The PDK used here is ASAP7 with modified .lib files: the timing, capacitance and power values were changed, while the .lef, .gds and wire RC files are unchanged. All results below are for the modified .lib, and differ from what the original PDK gives.

<file path="config.mk">
export PLATFORM = asap7
export DESIGN_NAME = traffic_request_latch
export DESIGN_NICKNAME = d
export VERILOG_FILES = /design/src/rtl/traffic_request_latch.sv
export SDC_FILE = /design/constraint.sdc
export NUM_CORES = 1
export LEC_CHECK = 0
export BC_NLDM_LIB_FILES = /design/modified/asap7sc7p5t_AO_RVT_FF_nldm_211120.lib /design/modified/asap7sc7p5t_INVBUF_RVT_FF_nldm_220122.lib /design/modified/asap7sc7p5t_OA_RVT_FF_nldm_211120.lib /design/modified/asap7sc7p5t_SIMPLE_RVT_FF_nldm_211120.lib /design/modified/asap7sc7p5t_SEQ_RVT_FF_nldm_220123.lib
export BUFFER_PORTS_ARGS = -buffer_cell BUFx2_ASAP7_75t_R
export CAP_MARGIN = 20
export CORE_MARGIN = 3
export CORE_UTILIZATION = 35
export CORNER = BC
export DETAILED_ROUTE_END_ITERATION = 12
export SETUP_SLACK_MARGIN = 15.0
export SYNTH_ARGS = -nofsm -noshare
export SYNTH_HDL_FRONTEND = slang
export SYNTH_SLANG_ARGS = --single-unit
export TNS_END_PERCENT = 1
</file>
<file path="constraint.sdc">
# times in ps, capacitances in fF
create_clock -name CLK -period 140 [get_ports CLK]
set_clock_uncertainty 15 [all_clocks]
set_input_delay 14 -clock CLK [delete_from_list [all_inputs] [get_ports CLK]]
set_output_delay 14 -clock CLK [all_outputs]
set_load 1 [all_outputs]
</file>
<file path="src/rtl/traffic_request_latch.sv">
// traffic_request_latch: conditions the raw vehicle detectors and pedestrian
// buttons and latches them into per-road service requests (SA/SB). Each request
// is held until the controller shows that road GREEN (light code 2'b10).
// Optional feature macro: TL_PED_BUTTON_EN. When it is defined, the pedestrian
// buttons get their own synchroniser and debouncer channels. When it is
// undefined, the button ports are present but ignored.

// One input channel: a 2-flop synchroniser followed by a counting debouncer.
// rise_o pulses for one cycle after db_o goes 0->1.
module traffic_request_latch_chan #(
    parameter int DB_CYCLES = 4
) (
    input  logic CLK,
    input  logic RST_N,
    input  logic raw_i,
    output logic db_o,
    output logic rise_o
);
    localparam logic [3:0] CNT_LAST = 4'(DB_CYCLES - 1);

    logic       s1_q, s2_q;
    logic       db_q, db_d;
    logic       db_prev_q;
    logic [3:0] cnt_q, cnt_d;

    // Accept a new level only after it has disagreed with db for DB_CYCLES cycles
    always_comb begin
        db_d  = db_q;
        cnt_d = 4'd0;
        if (s2_q != db_q) begin
            if (cnt_q == CNT_LAST) begin
                db_d  = s2_q;
            end else begin
                cnt_d = cnt_q + 4'd1;
            end
        end
    end

    // Synchroniser, debouncer state and previous-level flop for edge detection
    always_ff @(posedge CLK or negedge RST_N) begin
        if (!RST_N) begin
            s1_q      <= 1'b0;
            s2_q      <= 1'b0;
            db_q      <= 1'b0;
            db_prev_q <= 1'b0;
            cnt_q     <= 4'd0;
        end else begin
            s1_q      <= raw_i;
            s2_q      <= s1_q;
            db_q      <= db_d;
            db_prev_q <= db_q;
            cnt_q     <= cnt_d;
        end
    end

    assign db_o   = db_q;
    assign rise_o = db_q & ~db_prev_q;
endmodule

module traffic_request_latch #(
    parameter int DB_CYCLES = 4
) (
    input  logic       CLK,
    input  logic       RST_N,
    input  logic       DET_A,
    input  logic       DET_B,
    input  logic       BTN_PA,
    input  logic       BTN_PB,
    input  logic [1:0] A_LIGHT,
    input  logic [1:0] B_LIGHT,
    output logic       SA,
    output logic       SB
);
    localparam logic [1:0] LIGHT_GREEN = 2'b10;

    // Channel order: 0 DET_A, 1 DET_B, then 2 BTN_PA, 3 BTN_PB when buttons exist
`ifdef TL_PED_BUTTON_EN
    localparam int NUM_CH = 4;
    logic [NUM_CH-1:0] raw;
    assign raw = {BTN_PB, BTN_PA, DET_B, DET_A};
`else
    localparam int NUM_CH = 2;
    logic [NUM_CH-1:0] raw;
    logic              unused_btn;
    assign raw        = {DET_B, DET_A};
    assign unused_btn = BTN_PA ^ BTN_PB;
`endif

    logic [NUM_CH-1:0] db;
    logic [NUM_CH-1:0] rise;
    logic              set_a, set_b;
    logic              req_a_q, req_a_d;
    logic              req_b_q, req_b_d;
    logic              unused_rise;

    genvar g;
    generate
        for (g = 0; g < NUM_CH; g++) begin : g_ch
            traffic_request_latch_chan #(.DB_CYCLES(DB_CYCLES)) u_chan (
                .CLK    (CLK),
                .RST_N  (RST_N),
                .raw_i  (raw[g]),
                .db_o   (db[g]),
                .rise_o (rise[g])
            );
        end
    endgenerate

    // Detector edges are never used; detectors request on level so a waiting
    // car re-requests as soon as its road leaves GREEN.
    assign unused_rise = ^rise[1:0];

    // BTN_PB crosses road B, so it is served while A is GREEN and requests A
`ifdef TL_PED_BUTTON_EN
    assign set_a = db[0] | rise[3];
    assign set_b = db[1] | rise[2];
`else
    assign set_a = db[0];
    assign set_b = db[1];
`endif

    // Request latches: GREEN clears and beats any set on the same edge
    always_comb begin
        req_a_d = req_a_q;
        req_b_d = req_b_q;
        if (A_LIGHT == LIGHT_GREEN) req_a_d = 1'b0;
        else if (set_a)             req_a_d = 1'b1;
        if (B_LIGHT == LIGHT_GREEN) req_b_d = 1'b0;
        else if (set_b)             req_b_d = 1'b1;
    end

    // Registered request outputs
    always_ff @(posedge CLK or negedge RST_N) begin
        if (!RST_N) begin
            req_a_q <= 1'b0;
            req_b_q <= 1'b0;
        end else begin
            req_a_q <= req_a_d;
            req_b_q <= req_b_d;
        end
    end

    assign SA = req_a_q;
    assign SB = req_b_q;
endmodule

</file>
<file path="asap7_excerpts/config.mk">
# Excerpt of asap7/config.mk
# The design's config.mk overrides what is set with ?=.
export DONT_USE_CELLS          = *x1p*_ASAP7* *xp*_ASAP7*
export DONT_USE_CELLS          += SDF* ICG*
export PLACE_DENSITY ?= 0.60
export MIN_ROUTING_LAYER       ?= M2
export MIN_CLK_ROUTING_LAYER   ?= M4
export MAX_ROUTING_LAYER       ?= M7
</file>
<file path="asap7_excerpts/tech.lef">
# Excerpt of asap7/lef/asap7_tech_1x_201209.lef
LAYER M2
  TYPE ROUTING ;
  DIRECTION HORIZONTAL ;
  WIDTH 0.018 ;
  PITCH 0.045 0.036 ;
END M2
LAYER M3
  TYPE ROUTING ;
  DIRECTION VERTICAL ;
  PITCH 0.036 ;
  WIDTH 0.018 ;
END M3
LAYER M4
  TYPE ROUTING ;
  DIRECTION HORIZONTAL ;
  PITCH 0.048 ;
  WIDTH 0.024 ;
END M4
LAYER M5
  TYPE ROUTING ;
  DIRECTION VERTICAL ;
  PITCH 0.048 ;
  WIDTH 0.024 ;
END M5
LAYER M6
  TYPE ROUTING ;
  DIRECTION HORIZONTAL ;
  PITCH 0.064 ;
  WIDTH 0.032 ;
END M6
LAYER M7
  TYPE ROUTING ;
  DIRECTION VERTICAL ;
  PITCH 0.064 ;
  WIDTH 0.032 ;
  TYPE ROUTING ;
  DIRECTION VERTICAL ;
END M7
# Excerpt of asap7/lef/asap7sc7p5t_28_R_1x_220121a.lef
SITE asap7sc7p5t
  CLASS CORE ;
  SIZE 0.054 BY 0.270 ;
END asap7sc7p5t
</file>
<file path="asap7_excerpts/setRC.tcl">
# Excerpt of asap7/setRC.tcl
# kohm/um and fF/um, for estimates until the routed wires are extracted.
set_layer_rc -layer M2 -resistance 4.62311E-02 -capacitance 1.84542E-01
set_layer_rc -layer M3 -resistance 3.63251E-02 -capacitance 1.53955E-01
set_layer_rc -layer M4 -resistance 2.03083E-02 -capacitance 1.89434E-01
set_layer_rc -layer M5 -resistance 1.93005E-02 -capacitance 1.71593E-01
set_layer_rc -layer M6 -resistance 1.18619E-02 -capacitance 1.76146E-01
set_layer_rc -layer M7 -resistance 1.25311E-02 -capacitance 1.47030E-01
set_wire_rc -signal -resistance 3.23151E-02 -capacitance 1.73323E-01
set_wire_rc -clock -resistance 5.13971E-02 -capacitance 1.44549E-01
</file>
<file path="asap7_excerpts/modified/cells.lib">
/* Modified .lib (not the original ASAP7 values) */
/* An excerpt, not the whole library; the values are the modified ones that the flow read. Cells:
   for some kinds of gate, the type with the most total area after synthesis (run 1). It also covers
   part of the worst setup path after layout (run 1). Some of that path's arcs have their delay
   table, with only the index points near the path's slews and loads. Further tables are examples,
   with their first few index points only. All files have the units and conditions of the first.
   Other cells, attributes and tables are omitted. */
/* /design/modified/asap7sc7p5t_AO_RVT_FF_nldm_211120.lib (modified) */
library (asap7sc7p5t_AO_RVT_FF_nldm_211120) {
  delay_model : table_lookup;
  capacitive_load_unit (1,ff);
  leakage_power_unit : "1pW";
  time_unit : "1ps";
  voltage_unit : "1V";
  nom_voltage : 0.77;
  lu_table_template (delay_template_7x7_x1) {
    variable_1 : input_net_transition;
    variable_2 : total_output_net_capacitance;
  }
  power_lut_template (power_template_7x7_x1) {
    variable_1 : input_transition_time;
    variable_2 : total_output_net_capacitance;
  }
  cell (AOI21x1_ASAP7_75t_R) {
    area : 0.11664;
    leakage_power () {
      value : 35.5487;
    }
    pin (Y) {
      direction : output;
      function : "(!A1 * !B) + (!A2 * !B)";
      timing () {
        related_pin : "A1";
        timing_sense : negative_unate;
        timing_type : combinational;
        cell_rise (delay_template_7x7_x1) {
          index_1 ("5, 10");
          index_2 ("0.36, 0.72");
          values ( \
            "6.14718, 7.2145", \
            "7.1156, 8.30213" \
          );
        }
      }
      internal_power () {
        related_pin : "B";
        when : "(!A1 * !A2)";
        rise_power (power_template_7x7_x1) {
          index_1 ("5, 10");
          index_2 ("0.36, 0.72, 1.44");
          values ( \
            "0.380016, 0.385611, 0.391426", \
            "0.373621, 0.376725, 0.3822" \
          );
        }
      }
    }
    pin (A1) {
      direction : input;
      capacitance : 1.28938;
    }
    pin (A2) {
      direction : input;
      capacitance : 1.13336;
    }
    pin (B) {
      direction : input;
      capacitance : 1.29128;
    }
  }
}
/* /design/modified/asap7sc7p5t_INVBUF_RVT_FF_nldm_220122.lib (modified) */
library (asap7sc7p5t_INVBUF_RVT_FF_nldm_211120) {
  lu_table_template (delay_template_7x7_x1) {
    variable_1 : input_net_transition;
    variable_2 : total_output_net_capacitance;
  }
  cell (INVx1_ASAP7_75t_R) {
    area : 0.04374;
    leakage_power () {
      value : 12.7203;
    }
    pin (Y) {
      direction : output;
      function : "!A";
      timing () {
        related_pin : "A";
        timing_sense : negative_unate;
        timing_type : combinational;
        cell_rise (delay_template_7x7_x1) {
          index_1 ("5, 10, 20");
          index_2 ("0.72, 1.44");
          values ( \
            "6.43508, 8.88193", \
            "8.26634, 10.9655", \
            "10.8579, 14.4433" \
          );
        }
      }
    }
    pin (A) {
      direction : input;
      capacitance : 0.622182;
    }
  }
}
/* /design/modified/asap7sc7p5t_OA_RVT_FF_nldm_211120.lib (modified) */
library (asap7sc7p5t_OA_RVT_FF_nldm_211120) {
  lu_table_template (delay_template_7x7_x1) {
    variable_1 : input_net_transition;
    variable_2 : total_output_net_capacitance;
  }
  cell (OA21x2_ASAP7_75t_R) {
    area : 0.10206;
    leakage_power () {
      value : 54.4608;
    }
    pin (Y) {
      direction : output;
      function : "(A1 * B) + (A2 * B)";
      timing () {
        related_pin : "A2";
        timing_sense : positive_unate;
        timing_type : combinational;
        cell_rise (delay_template_7x7_x1) {
          index_1 ("5, 10");
          index_2 ("1.44, 2.88, 5.76");
          values ( \
            "17.9529, 20.9494, 26.1071", \
            "19.5793, 22.5753, 27.7273" \
          );
        }
      }
    }
    pin (A1) {
      direction : input;
      capacitance : 0.618357;
    }
    pin (A2) {
      direction : input;
      capacitance : 0.64849;
    }
    pin (B) {
      direction : input;
      capacitance : 0.636321;
    }
  }
}
/* /design/modified/asap7sc7p5t_SIMPLE_RVT_FF_nldm_211120.lib (modified) */
library (asap7sc7p5t_SIMPLE_RVT_FF_nldm_250407) {
  lu_table_template (delay_template_7x7) {
    variable_1 : input_net_transition;
    variable_2 : total_output_net_capacitance;
  }
  power_lut_template (power_template_7x7) {
    variable_1 : input_transition_time;
    variable_2 : total_output_net_capacitance;
  }
  cell (AND2x2_ASAP7_75t_R) {
    area : 0.08748;
    cell_leakage_power : 42.0392;
    leakage_power () {
      value : 42.0392;
    }
    pin (Y) {
      direction : output;
      function : "(A * B)";
    }
    pin (A) {
      direction : input;
      capacitance : 0.52594;
    }
    pin (B) {
      direction : input;
      capacitance : 0.53662;
    }
  }
  cell (AND3x1_ASAP7_75t_R) {
    area : 0.08748;
    pin (Y) {
      direction : output;
      function : "(A * B * C)";
      timing () {
        related_pin : "C";
        timing_sense : positive_unate;
        timing_type : combinational;
        cell_rise (delay_template_7x7) {
          index_1 ("20, 40, 80");
          index_2 ("0.72, 1.44");
          values ( \
            "19.0026, 21.6116", \
            "20.7297, 23.4116", \
            "23.4045, 26.1564" \
          );
        }
      }
    }
    pin (A) {
      direction : input;
      capacitance : 0.607589;
    }
    pin (B) {
      direction : input;
      capacitance : 0.569576;
    }
    pin (C) {
      direction : input;
      capacitance : 0.600238;
    }
  }
  cell (NOR2x2_ASAP7_75t_R) {
    area : 0.1458;
    cell_leakage_power : 35.7818;
    leakage_power () {
      value : 35.7818;
    }
    pin (Y) {
      direction : output;
      function : "(!A * !B)";
      timing () {
        related_pin : "B";
        timing_sense : negative_unate;
        timing_type : combinational;
        cell_rise (delay_template_7x7) {
          index_1 ("20, 40, 80, 160");
          index_2 ("2.88, 5.76, 11.52");
          values ( \
            "12.5196, 17.2016, 25.0432", \
            "15.8567, 21.9856, 31.5251", \
            "20.2851, 28.3072, 40.8651", \
            "26.1362, 36.5428, 53.0767" \
          );
        }
      }
    }
    pin (A) {
      direction : input;
      capacitance : 2.06614;
    }
    pin (B) {
      direction : input;
      capacitance : 2.18205;
    }
  }
  cell (OR4x1_ASAP7_75t_R) {
    area : 0.10206;
    cell_leakage_power : 37.5596;
    leakage_power () {
      value : 37.5596;
    }
    pin (Y) {
      direction : output;
      function : "(A) + (B) + (C) + (D)";
      timing () {
        related_pin : "A";
        timing_sense : positive_unate;
        timing_type : combinational;
        cell_rise (delay_template_7x7) {
          index_1 ("5, 10, 20");
          index_2 ("0.72, 1.44, 2.88");
          values ( \
            "10.1698, 12.2696, 16.2076", \
            "11.6229, 13.7252, 17.6747", \
            "13.6259, 15.7701, 19.7533" \
          );
        }
      }
    }
    pin (A) {
      direction : input;
      capacitance : 0.604376;
    }
    pin (B) {
      direction : input;
      capacitance : 0.564553;
    }
    pin (C) {
      direction : input;
      capacitance : 0.563347;
    }
    pin (D) {
      direction : input;
      capacitance : 0.580008;
    }
  }
  cell (TIEHIx1_ASAP7_75t_R) {
    area : 0.04374;
    cell_leakage_power : 0.484314;
    leakage_power () {
      value : 0.484314;
    }
    pin (H) {
      direction : output;
      function : "1";
    }
  }
  cell (XOR2x2_ASAP7_75t_R) {
    area : 0.16038;
    cell_leakage_power : 94.632;
    leakage_power () {
      value : 94.632;
    }
    pin (Y) {
      direction : output;
      function : "(A * !B) + (!A * B)";
      timing () {
        related_pin : "A";
        timing_sense : non_unate;
        timing_type : combinational;
        cell_rise (delay_template_7x7) {
          index_1 ("5, 10, 20");
          index_2 ("1.44, 2.88");
          values ( \
            "23.2362, 25.8367", \
            "24.7122, 27.3169", \
            "27.2792, 29.886" \
          );
        }
      }
      internal_power () {
        related_pin : "B";
        rise_power (power_template_7x7) {
          index_1 ("5, 10");
          index_2 ("1.44, 2.88, 5.76");
          values ( \
            "1.18143, 1.19377, 1.21413", \
            "1.17024, 1.18508, 1.20118" \
          );
        }
      }
    }
    pin (A) {
      direction : input;
      capacitance : 1.05558;
    }
    pin (B) {
      direction : input;
      capacitance : 1.14664;
    }
  }
}
/* /design/modified/asap7sc7p5t_SEQ_RVT_FF_nldm_220123.lib (modified) */
library (asap7sc7p5t_SEQ_RVT_FF_nldm_220123) {
  lu_table_template (delay_template_7x7) {
    variable_1 : input_net_transition;
    variable_2 : total_output_net_capacitance;
  }
  power_lut_template (passive_power_template_7x1) {
    variable_1 : input_transition_time;
  }
  cell (DFFASRHQNx1_ASAP7_75t_R) {
    area : 0.37908;
    leakage_power () {
      value : 72.455;
    }
    pin (QN) {
      direction : output;
      function : "IQN";
      timing () {
        related_pin : "CLK";
        timing_sense : non_unate;
        timing_type : rising_edge;
        cell_fall (delay_template_7x7) {
          index_1 ("20, 40, 80");
          index_2 ("1.44, 2.88, 5.76");
          values ( \
            "55.0719, 62.8519, 74.6979", \
            "60.1725, 67.9411, 79.7967", \
            "66.9475, 74.7207, 86.5708" \
          );
        }
      }
    }
    pin (CLK) {
      direction : input;
      capacitance : 0.412585;
      internal_power () {
        when : "(!D * !RESETN * !SETN * !QN)";
        rise_power (passive_power_template_7x1) {
          index_1 ("5, 10, 20");
          values ( \
            "0.29436, 0.290101, 0.285975" \
          );
        }
      }
    }
    pin (D) {
      direction : input;
      capacitance : 0.511212;
    }
    pin (RESETN) {
      direction : input;
      capacitance : 0.658385;
    }
    pin (SETN) {
      direction : input;
      capacitance : 0.954857;
    }
    ff (IQN,IQNN) {
      clear : "!SETN";
      clocked_on : "CLK";
      next_state : "!D";
      preset : "!RESETN";
    }
  }
}
</file>
(results with the modified .lib)
======== Word-level counts from Yosys, hierarchy flattened ========
Cells that the tools add are included.
storage, ports and cells
  output and inout bits ................... 2
  word-level logic and storage cells ...... 30
  bits of input ports ..................... 10
  flip-flop bits (word level) ............. 16
cells by class
  reduce and logical (&&, ||, !) cells .... 4
  add/subtract/negate cells ............... 2
  multiplexer cells ....................... 8
  eq/ne operators ......................... 6
operators by type and width
  operator                                                                number
  4-bit two-way mux                                                       4
  4-bit by 1-bit adder with 4-bit output (second input constant)          2
  4-bit by 2-bit equality test with 1-bit output (second input constant)  2
  2-bit equality test (second input constant)                             2
  1-bit two-way mux                                                       4
  2-bit AND reduction                                                     2
  2-bit nonzero test                                                      2
  1-bit inequality test                                                   2

======== Depth between registers and ports, before layout ========
Gate-level depths: netlist (run 1).
  depth after elaboration ................. 3
  depth in mapped cells ................... 3
  mapped depth without buffers ............ 3

======== By module ========
A second synthesis (run 1) with hierarchy kept.
second synthesis, totals
  cell total of the unflattened synthesis .. 65
  area, all modules ....................... 11.154 µm²
by module, submodules not included
  module                      sequential area each (µm²)  instances  cells an instance  area an instance (µm²)
  traffic_request_latch_chan  3.033                       2          28                 4.899
  traffic_request_latch       0.758                       1          9                  1.356

======== Least setup slack after synthesis (run 1) ========
Ideal clock, no wire load.
  path kind ............................... register -> register
  from .................................... register g_ch[0].u_chan.cnt_q[0]
  to ...................................... register g_ch[0].u_chan.cnt_q[2]
  data arrival time ....................... 117.4 ps
  data required time ...................... 106.9 ps
  buffers on the path ..................... 0
  period minus slack after synthesis ...... 150.5 ps
  stages on the path, launching flop included .. 4
  path slack .............................. -10.5 ps
  setup time .............................. 18.1 ps
  cells stage by stage .................... DFFASRHQNx1 -> NOR2x2 -> AND3x1 -> OA21x2
between the ends
  longest elaborated chain between the ends .. 3
  elaborated cells on any way between the ends .. 4
  classes of those cells .................. add/sub (1); eq/ne (1); mux (2)
RTL lines
  item                                                                                                      RTL line  text
  from (decl)                                                                                               24        logic [3:0] cnt_q, cnt_d;
  from (signal assigned)                                                                                    52        cnt_q <= cnt_d;
  4-bit by 1-bit adder with 4-bit output or 4-bit by 2-bit equality test with 1-bit output (tied branches)  34, 31
  4-bit two-way mux *                                                                                       31        if (cnt_q == CNT_LAST) begin
  4-bit two-way mux *                                                                                       30        if (s2_q != db_q) begin
  net g_ch[0].u_chan.cnt_d[2]                                                                               24
Mark *: on every way through the listed nets, which the timed path passes. The rest lies on a longest branch.
A chain may end at the register's enable or synchronous reset.

======== Final worst setup path (run 1) ========
Ends and elaborated chain as after synthesis.

======== The excerpt's cells in the synthesized netlist (run 1) ========
cells by type
  cell type        number  total area (µm²)
  DFFASRHQNx1      16      6.065
  XOR2x2           4       0.642
  AOI21x1          4       0.467
  OA21x2           4       0.408
  AND2x2           4       0.350
  AND3x1           4       0.350
  INVx1            8       0.350
  NOR2x2           2       0.292
  OR4x1            2       0.204
  TIEHIx1          1       0.044
  other types (4)  8       0.787
  all cells        57      9.958

======== Worst setup path after layout (run 1), arc by arc ========
Loads are pin plus wire capacitance. Wire resistance can move a delay away from a plain table lookup.
launch
  path kind ............................... register -> register
  launch clock arrival .................... 36.5 ps
arcs
  cell type    arc        transitions   input wire delay (ps)  slew at the input (ps)  fanout  load capacitance (fF)  arc delay (ps)
  DFFASRHQNx1  CLK -> QN  rise -> fall  0.0                    20.8                    4       4.58                   69.8
  NOR2x2       B -> Y     fall -> rise  0.4                    45.4                    5       4.49                   19.9
  AND3x1       C -> Y     rise -> rise  0.2                    27.0                    1       0.71                   19.6
  OA21x2       A2 -> Y    rise -> rise  0.1                    9.4                     1       0.62                   17.7
at the end point
  data arrival time ....................... 164.2 ps
  data required time ...................... 148.7 ps
  path slack .............................. -15.5 ps

(results with the modified .lib)
==> impl_metrics.ini, run 1 <==
[floorplan]
die_height_microns = 11.3
start_util_pct = 38.7
num_rows = 18
fp.dieW_microns = 11.3
pin_count = 12
dieArea_sq_um = 128
coreArea_sq_um = 25.7

[synthesis]
syn_area_sq_um = 9.96
synth_top_area_share_pct = 60.9
yosysSeqAreaShare_pct = 60.9
yosys_warnings = 1
synth_seq_cells = 16
synthTopCellsByArea = DFFASRHQNx1 61%, XOR2x2 6.4%, AOI21x1 4.7%
synth_cell_types = 14
syn_area_per_cell_sq_um = 0.175
syn_inst = 57
synth_top_area_cell = DFFASRHQNx1

[placed_design]
numPortBuffers = 9
dp.cells = 122
dp_hpwl_microns = 129
place.gp.congestion = 0.471

[power_and_ir_drop]
pwr-share-seq_pct = 40.2
p_switching_w = 0.000162
p_clk_share_pct = 19.9
p_leak_nw = 3.06
powerDensity_nw_per_um2 = 34300
power_w = 0.000511
p_int_w = 0.000349
ir_drop_v = 0.0152
p_comb_share_pct = 39.9
switching_share_pct = 31.7

[hold_path]
worstHoldPathType = primary input to async pin

[critical_path]
path_delay_family = flip-flops
crit_buf_inv = 0
r2r_end = g_ch[0].u_chan.cnt_q[2]$_DFF_PN0_
critPathArrivalTime_ps = 164
crit_type = register to register
cpMaxStageDelayCell = DFFASRHQNx1
worstSetupStartpointType = register
reg2reg_depth = 3
r2r_start = g_ch[0].u_chan.cnt_q[0]$_DFF_PN0_
cp_max_fo = 5
crit_required_ps = 149
rrSetupSlack_ps = -15
cp_cell_sequence = NOR2x2 > AND3x1 > OA21x2
crit_path_end_kind = register
startpoint = g_ch[0].u_chan.cnt_q[0]$_DFF_PN0_
max_stage_delay_ps = 70

[clock_network]
h-tree-depth = 1
clkTransAtPathRegs_ps = 21
cts_tree = done
cts_buffers = 3
clock_latency_ps = 37
cts_sinks = 16
cts_root_buf = BUFx2
clockBufferDepth = 2

[routing]
vias = 664
routedWlPerCell_microns = 1.19
drtIter0Drc = 30
via_per_inst = 4.43
wl_microns = 178
postRouteAntennaNets = 0
dr.pass1.iters = 2
drc = 0

[final_layout]
final_cells = 150
n_antenna_cell = 0
drive_above_1_share_pct = 50.9
nets = 125
area_growth_pct = 49.8
final_cell_mix = 31 x BUFx2, 16 x DFFASRHQNx1, 16 x TIEHIx1
mostFrequentLayoutCell = BUFx2

[run_status]
violations = negative setup slack
status = complete, but fails checks

[global_routing]
grt.total_usage_pct = 1.94
grt_first_pass_wirelength_microns = 314
grt_max_degree = 17
grt_pass1_vias = 678
grt-ovfl-total = 0

[timing]
rsz0062_at_grt = true
worstMarginPinSlew_ps = 51.0
slew_headroom_pct = 84.1
final_hold_viol_count = 0
period_share_pct = 111
fin_ws_ps = -15.5
drv_slew = 0
fmax_mhz = 6430
timing.final.crit_period_ps = 155
finalSetupViolations = 10

[job]
drv_cap = 0
sequential cells by signal (all words and copies together), names as in the netlist:
name               cells
SA                     1
SB                     1
g_ch.u_chan.cnt_q      8
g_ch.u_chan.db_o       2
g_ch.u_chan.s1_q       2
g_ch.u_chan.s2_q       2
timing repair:
item,CTS,global route
setup endpoints to repair,12,13
cloned,0,0
setup buffers,3,0
pin swaps,5,1
hold buffers,21,0
resized for setup,2,0
hold endpoints to repair,20,0
metrics by stage:
step                      hold WS, ps  area [sq um]  setup TNS (ps)  worst slack [ps]  utilization (%)
final                           0.701          14.9            -111             -15.5             58.0
after global routing             1.38          14.9            -147             -18.3             58.0
after CTS                       0.348          14.9            -111             -14.7             58.0
after detailed placement       -0.371          12.8           -68.0             -13.4             49.6
after global placement         -0.465          12.8           -61.8             -12.7             49.6
after floorplan                 -21.8          10.6           -42.4             -9.96                -
logic make-up (layout without fill, tap and decap cells):
family,after synthesis,in the layout,share of synthesized area (%)
other,1,16,0.439
AOI/OAI and AO/OA,10,10,11.7
DFF,16,16,60.9
xor gates and xnor gates,4,4,6.44
buffers and inverters,10,52,4.69
and+or+nand+nor,16,16,15.8
synth_stat cells, drive strengths merged:
| cell type | instances |
|---|---|
| AOI22 | 2 |
| AND3 | 4 |
| OR4 | 2 |
| XOR2 | 4 |
| DFFASRHQN | 16 |
| TIEHI | 1 |
| AND4 | 2 |
| AND2 | 4 |
| INV | 10 |
| AOI21 | 4 |
| OA21 | 4 |
| NOR2 | 4 |
tightest hold or removal path, cell delays in order:
cell and delay (ps):
BUFx2 12, BUFx2 14, BUFx2 14, BUFx2 29
power by group through the flow:
stage	registers (W)	clock network, W	logic [W]
4_1_cts	0.000206	0.000104	0.000205
2_1_floorplan	0.000218	0	0.000117
6_report	0.000206	0.000102	0.000204
3_5_place_dp	0.000215	0	0.000167
3_3_place_gp	0.000214	0	0.000165
5_1_grt	0.000209	0.000107	0.000215
metal layers:
metal	wire, microns	up-vias	global-route usage (%)
M5	5	0	0.736
M6	0	0	0
M7	0	-	0
M4	14	5	1.17
M1	-	281	-
M2	71	360	4.08
M3	86	18	3.52
final cells by class:
class                           instances  area (sq um)
Fill cell                             143          10.8
Sequential cell                        16          6.07
Multi-Input combinational cell         30          3.38
Timing Repair Buffer                   38          2.92
Tap cell                               36          1.05
Tie cell                               16         0.700
Inverter                               10         0.467
Clock buffer                            4         0.335
worst max path at each step:
| stage | to | cells after the start |
|---|---|---|
| floorplan | g_ch[0].u_chan.cnt_q[3]$_DFF_PN0_ | 3 |
| global placement | g_ch[0].u_chan.cnt_q[2]$_DFF_PN0_ | 3 |
| detailed placement | g_ch[0].u_chan.cnt_q[2]$_DFF_PN0_ | 3 |
| CTS | g_ch[0].u_chan.cnt_q[2]$_DFF_PN0_ | 3 |
| global route | g_ch[1].u_chan.cnt_q[1]$_DFF_PN0_ | 3 |
| finish | g_ch[0].u_chan.cnt_q[2]$_DFF_PN0_ | 3 |
(Power assumes the default switching activity.)
==> run 2, diff against run 1 <==
ABC_AREA = 1   (was not set)
(results with the modified .lib)
==> run 2 against run 1 <==
  * The run still ends with negative setup slack unresolved
  * Total power rose by 29%
  * Core utilization fell by 0.41 points
  * Non-clock buffer count rose by 5
  * Critical path type unchanged
  * Sequential share of layout area fell by 2.6 points
  * Final cell count rose by 4.7%
  * Count of clock-buffer cells in the layout did not move
  * Sequential power rose by 18%
  * Highest routed layer unchanged
  * Worst hold slack improved by 0.36 ps
  * Maximum frequency rose by 0.54%
  * Synthesized area rose by 5.1%
==> impl_metrics.ini, run 2 <==
[timing]
fmax_mhz = 6470
finalSetupViolations = 12
rsz0062_at_grt = true
worstMarginPinSlew_ps = 51.7
drv_slew = 0
slew_headroom_pct = 83.9
fin_ws_ps = -14.7
final_hold_viol_count = 0
period_share_pct = 110
fin_hold_ws_ps = 1.06
timing.final.crit_period_ps = 155

[routing]
via_per_inst = 4.36
drc = 0
wl_microns = 180
routedWlPerCell_microns = 1.15
dr.pass1.iters = 2
postRouteAntennaNets = 0
vias = 685
drtIter0Drc = 10

[synthesis]
synth_top_area_cell = DFFASRHQNx1
async_reset_ff_share_pct = 100
synth_cell_types = 14
synthTopCellsByCount = 16 x DFFASRHQNx1, 10 x INVx1
syn_area_per_cell_sq_um = 0.184
yosys_warnings = 1
synth_top_area_share_pct = 57.9
synth_seq_cells = 16
yosysSeqAreaShare_pct = 57.9
ys.flop_type = DFFASRHQNx1
post-synth-top-count-cell = DFFASRHQNx1
syn_area_sq_um = 10.5
synthTopCellsByArea = DFFASRHQNx1 58%, NOR3x1 6.1%, NOR2x2 5.6%
syn_inst = 57

[clock_network]
clockBufferDepth = 2
cts_buffers = 3
cts_root_buf = BUFx2
clkTransAtPathRegs_ps = 21
clock_latency_ps = 37
cts_sinks = 16
h-tree-depth = 1
cts_tree = done

[critical_path]
cp_max_fo = 4
crit_path_end_kind = register
crit_type = register to register
rrSetupSlack_ps = -15
r2r_start = g_ch[1].u_chan.cnt_q[0]$_DFF_PN0_
r2r_end = g_ch[1].u_chan.db_o$_DFFE_PN0P_
worstSetupStartpointType = register
critPathArrivalTime_ps = 164
reg2reg_depth = 3
crit_required_ps = 149

[power_and_ir_drop]
p_comb_share_pct = 47.8
p_switching_w = 0.000232
p_leak_nw = 3.22
pwr-share-seq_pct = 36.7
ir_drop_v = 0.0156
p_clk_share_pct = 15.5
powerDensity_nw_per_um2 = 41500
switching_share_pct = 35.1
p_int_w = 0.000429

[floorplan]
pin_count = 12
dieArea_sq_um = 132
start_util_pct = 37.8
coreArea_sq_um = 27.7
die_height_microns = 11.5
num_rows = 19
fp.dieW_microns = 11.5

[global_routing]
grt_max_degree = 17
grt_first_pass_wirelength_microns = 327
grt_pass1_vias = 721
grt.total_usage_pct = 1.91
grt-ovfl-total = 0

[job]
drv_cap = 0

[final_layout]
n_antenna_cell = 0
area_growth_pct = 52.4
fill_cells = 156
final_cells = 157
nets = 130
largest_register_ffs = 8
largest-register = g_ch.u_chan.cnt_q
seq_area_sq_um = 6.07
drive_above_1_share_pct = 52.1
fin_util_pct = 57.6
multi_input_area_sq_um = 3.98
final_cell_mix = 33 x BUFx2, 16 x DFFASRHQNx1, 16 x TIEHIx1
mostFrequentLayoutCell = BUFx2

[run_status]
status = complete, but fails checks
violations = negative setup slack

[hold_path]
worstHoldPathType = primary input to async pin

[placed_design]
place.gp.congestion = 0.445
dp_hpwl_microns = 133
dp.cells = 128
numPortBuffers = 9
run 2: changes by cell type in the layout (fill, tap and decap cells not counted), sizes merged, moves of 4 or more:
cell	change
AO21	+4
OA21	-4
AND3	-4
NOR3	+4
BUF	+5
NOR2	+4
run 2: layout make-up:
class	count	area share [%]
Clock buffer	4	2.10
Sequential cell	16	38.0
Timing Repair Buffer	43	20.8
Tap cell	38	6.95
Tie cell	16	4.39
Inverter	10	2.74
Multi-Input combinational cell	30	25.0
run 2: cells by family after synthesis:
group	synth area share, %
other	0.418
buffers and inverters	4.18
DFF	57.9
and+or+nand+nor	18.9
xor gates and xnor gates	9.61
AOI/OAI and AO/OA	8.91
run 2: timing repair:
item	CTS	global route
cloned	0	0
pin swaps	4	6
setup buffers	2	0
setup endpoints to repair	14	14
resized for setup	2	1
hold endpoints to repair	20	0
hold buffers	23	0
run 2: worst max path at each step:
stage / cells after the start / slack, ps / endpoint / start
after floorplan: 3 / -15 / g_ch[1].u_chan.cnt_q[1]$_DFF_PN0_ / g_ch[1].u_chan.db_o$_DFFE_PN0P_
after global placement: 3 / -11 / g_ch[1].u_chan.db_o$_DFFE_PN0P_ / g_ch[1].u_chan.cnt_q[0]$_DFF_PN0_
after detailed placement: 3 / -13 / g_ch[1].u_chan.cnt_q[2]$_DFF_PN0_ / g_ch[1].u_chan.cnt_q[0]$_DFF_PN0_
after CTS: 3 / -15 / g_ch[1].u_chan.cnt_q[2]$_DFF_PN0_ / g_ch[1].u_chan.cnt_q[0]$_DFF_PN0_
after global routing: 2 / -19 / SB / SB$_DFFE_PN0P_
final: 3 / -15 / g_ch[1].u_chan.db_o$_DFFE_PN0P_ / g_ch[1].u_chan.cnt_q[0]$_DFF_PN0_
run 2: routing by layer:
metal	share of wire, %	GRT usage, %	routed length [microns]	vias up
M6	0	0	0	0
M5	3.9	0.870	7	0
M1	-	-	-	276
M7	0	0	0	-
M2	40	3.82	72	378
M4	7.8	1.10	14	6
M3	48	3.56	86	25
run 2: critical path: stages (launching register included):
cell and delay, ps:
DFFASRHQNx1 72, NOR2x2 22, AND2x4 17, AO21x2 15
run 2: stage by stage:
stage | instance area, sq um | setup slack (ps) | TNS, ps | total power (W)
final | 16.0 | -14.7 | -112 | 0.000661
after global routing | 16.0 | -19.0 | -164 | 0.000693
after detailed placement | 13.7 | -13.2 | -74.5 | 0.000526
after global placement | 13.7 | -11.3 | -61.6 | 0.000521
after floorplan | 11.1 | -14.9 | -81.6 | 0.000428
after CTS | 15.9 | -15.0 | -122 | 0.000665
run 2: power groups by stage:
stage | registers, W | clock network [W] | logic (W)
2_1_floorplan | 0.000253 | 0 | 0.000175
3_3_place_gp | 0.000247 | 0 | 0.000273
3_5_place_dp | 0.000249 | 0 | 0.000277
4_1_cts | 0.000243 | 0.000106 | 0.000316
5_1_grt | 0.000248 | 0.000112 | 0.000334
6_report | 0.000243 | 0.000102 | 0.000316
==> run 3, diff against run 2 <==
CORE_MARGIN = 0.5   (was 3)
CTS_BUF_LIST = BUFx8_ASAP7_75t_R BUFx16f_ASAP7_75t_R   (was not set)
(results with the modified .lib)
==> run 3 against run 2 <==
  * The flow still finishes with violations (negative setup slack)
  * Critical path depth stayed put
  * Worst hold slack worse by 0.22 ps
  * Cell area is 0.55% lower
  * Routed wire length is 22% lower
  * Largest cell class unchanged
  * Register-to-register slack hardly changed
  * Clock power is 54% higher
  * Non-clock buffer count is 5 lower
==> impl_metrics.ini, run 3 (synthesis gave the netlist of run 2 again) <==
[run_status]
status = complete, but fails checks
violations = negative setup slack

[hold_path]
hold_start = DET_B
worstHoldPathType = primary input to register

[critical_path]
critPathArrivalTime_ps = 162
cp_max_fo = 4
crit_required_ps = 148
rrSetupSlack_ps = -14
cpMaxStageDelayCell = DFFASRHQNx1
max_stage_delay_ps = 69
cp_cell_sequence = NOR2x2 > AND2x4 > AO21x2
crit_path_end_kind = register
crit_type = register to register
r2r_start = g_ch[1].u_chan.cnt_q[0]$_DFF_PN0_
worstSetupStartpointType = register
startpoint = g_ch[1].u_chan.cnt_q[0]$_DFF_PN0_

[placed_design]
place.gp.congestion = 0.472
numPortBuffers = 9
place_area_sq_um = 13.7
dp_hpwl_microns = 102

[floorplan]
fp.dieW_microns = 6.47
num_rows = 20
pin_count = 12
dieArea_sq_um = 41.8
coreArea_sq_um = 29.2
start_util_pct = 35.9
die_height_microns = 6.47

[clock_network]
clock_latency_ps = 38
h-tree-depth = 1
clkTransAtPathRegs_ps = 11
cts_sinks = 16
cts_tree = done
cts_buffers = 3
cts_root_buf = BUFx8
clockBufferDepth = 2

[final_layout]
area_growth_pct = 51.5
largest_register_ffs = 8
fin_area_sq_um = 15.9
largest-register = g_ch.u_chan.cnt_q
drive_above_1_share_pct = 49.1
fill_cells = 145
final_cell_mix = 26 x BUFx2, 16 x DFFASRHQNx1, 16 x TIEHIx1
nets = 125
n_antenna_cell = 0
mostFrequentLayoutCell = BUFx2

[routing]
vias = 634
via_per_inst = 4.12
wl_m3_microns = 70
routedWlPerCell_microns = 0.916
dr.pass1.iters = 2
drtIter0Drc = 5
dr_wl_m4_microns = 8
drc = 0
wl_microns = 141
postRouteAntennaNets = 0
wl_m2_microns = 58

[global_routing]
m2_usage_pct = 11.8
grt-ovfl-total = 0
grt_first_pass_wirelength_microns = 273
grt_use_m3_pct = 10.4
use_m4_pct = 1.60
grt_max_degree = 17
grt.total_usage_pct = 5.24
grt_pass1_vias = 662
busiest_layer = M2

[power_and_ir_drop]
ir_drop_v = 0.0185
p_leak_nw = 3.21
powerDensity_nw_per_um2 = 44500

[timing]
period_share_pct = 110
fmax_mhz = 6510
rsz0062_at_grt = true
final_hold_viol_count = 0
finalSetupViolations = 12
worstMarginPinSlew_ps = 51.2
fin_hold_ws_ps = 0.839
slew_headroom_pct = 84.0
fin_ws_ps = -13.7
drv_slew = 0
timing.final.crit_period_ps = 154

[job]
drv_cap = 0
run 3: worst max-delay path: cells and delay by family, from the launching register on:
family | cells | cell delay [ps]
flip-flops | 1 | 69
AND/OR/NAND/NOR | 2 | 40
AO/OA/AOI/OAI | 1 | 14
run 3: final cells by class:
cell class | count | area, sq um | area share (%)
repair buffers | 38 | 2.95 | 18.6
tie cells | 16 | 0.700 | 4.41
inverters | 10 | 0.437 | 2.76
clock buffers | 3 | 0.525 | 3.31
flip-flops and latches | 16 | 6.07 | 38.2
multi-input cells | 30 | 3.98 | 25.1
clock inverters | 1 | 0.0437 | 0.276
well taps | 40 | 1.17 | 7.35
run 3: stage by stage:
stage | total power [W] | worst slack (ps) | instances | util [%] | TNS [ps]
global placement | 0.000519 | -11.3 | 130 | 47.1 | -62.3
CTS | 0.000704 | -13.5 | 153 | 54.1 | -95.7
finish | 0.000706 | -13.7 | 154 | 54.4 | -93.4
global route | 0.000732 | -15.5 | 154 | 54.4 | -125
detailed placement | 0.000522 | -12.5 | 130 | 47.1 | -70.8
floorplan | 0.000428 | -14.9 | 72 | - | -81.6
run 3: final timing paths:
path | end | cells after the start
hold reg to reg | g_ch[0].u_chan.s2_q$_DFF_PN0_ | 1
max in group asynchronous | g_ch[0].u_chan.db_o$_DFFE_PN0P_ | 4
min in group asynchronous | g_ch[0].u_chan.cnt_q[3]$_DFF_PN0_ | 4
setup / recovery | g_ch[1].u_chan.db_o$_DFFE_PN0P_ | 3
hold / removal | g_ch[1].u_chan.s1_q$_DFF_PN0_ | 4
setup reg to reg | g_ch[1].u_chan.db_o$_DFFE_PN0P_ | 3
run 3: report_power, final:
group | switching [W] | leakage [nW] | internal, W | total (W)
combinational | 0.000122 | 2.33 | 0.000182 | 0.000304
clock | 0.0000512 | 0.207 | 0.000106 | 0.000157
sequential | 0.0000579 | 0.678 | 0.000187 | 0.000245
run 3: metal layers:
metal	share of wire, %	up-vias
M7	0	-
M6	0	0
M4	5.7	6
M1	-	267
M3	50	19
M5	2.1	0
M2	41	342
run 3: repair_timing:
item	4_1_cts	5_1_grt
hold buffers	19	0
setup buffers	0	1
endpoints found under the hold margin	20	0
endpoints found under the setup margin	14	14
resized for setup	3	0
pin swaps	10	2
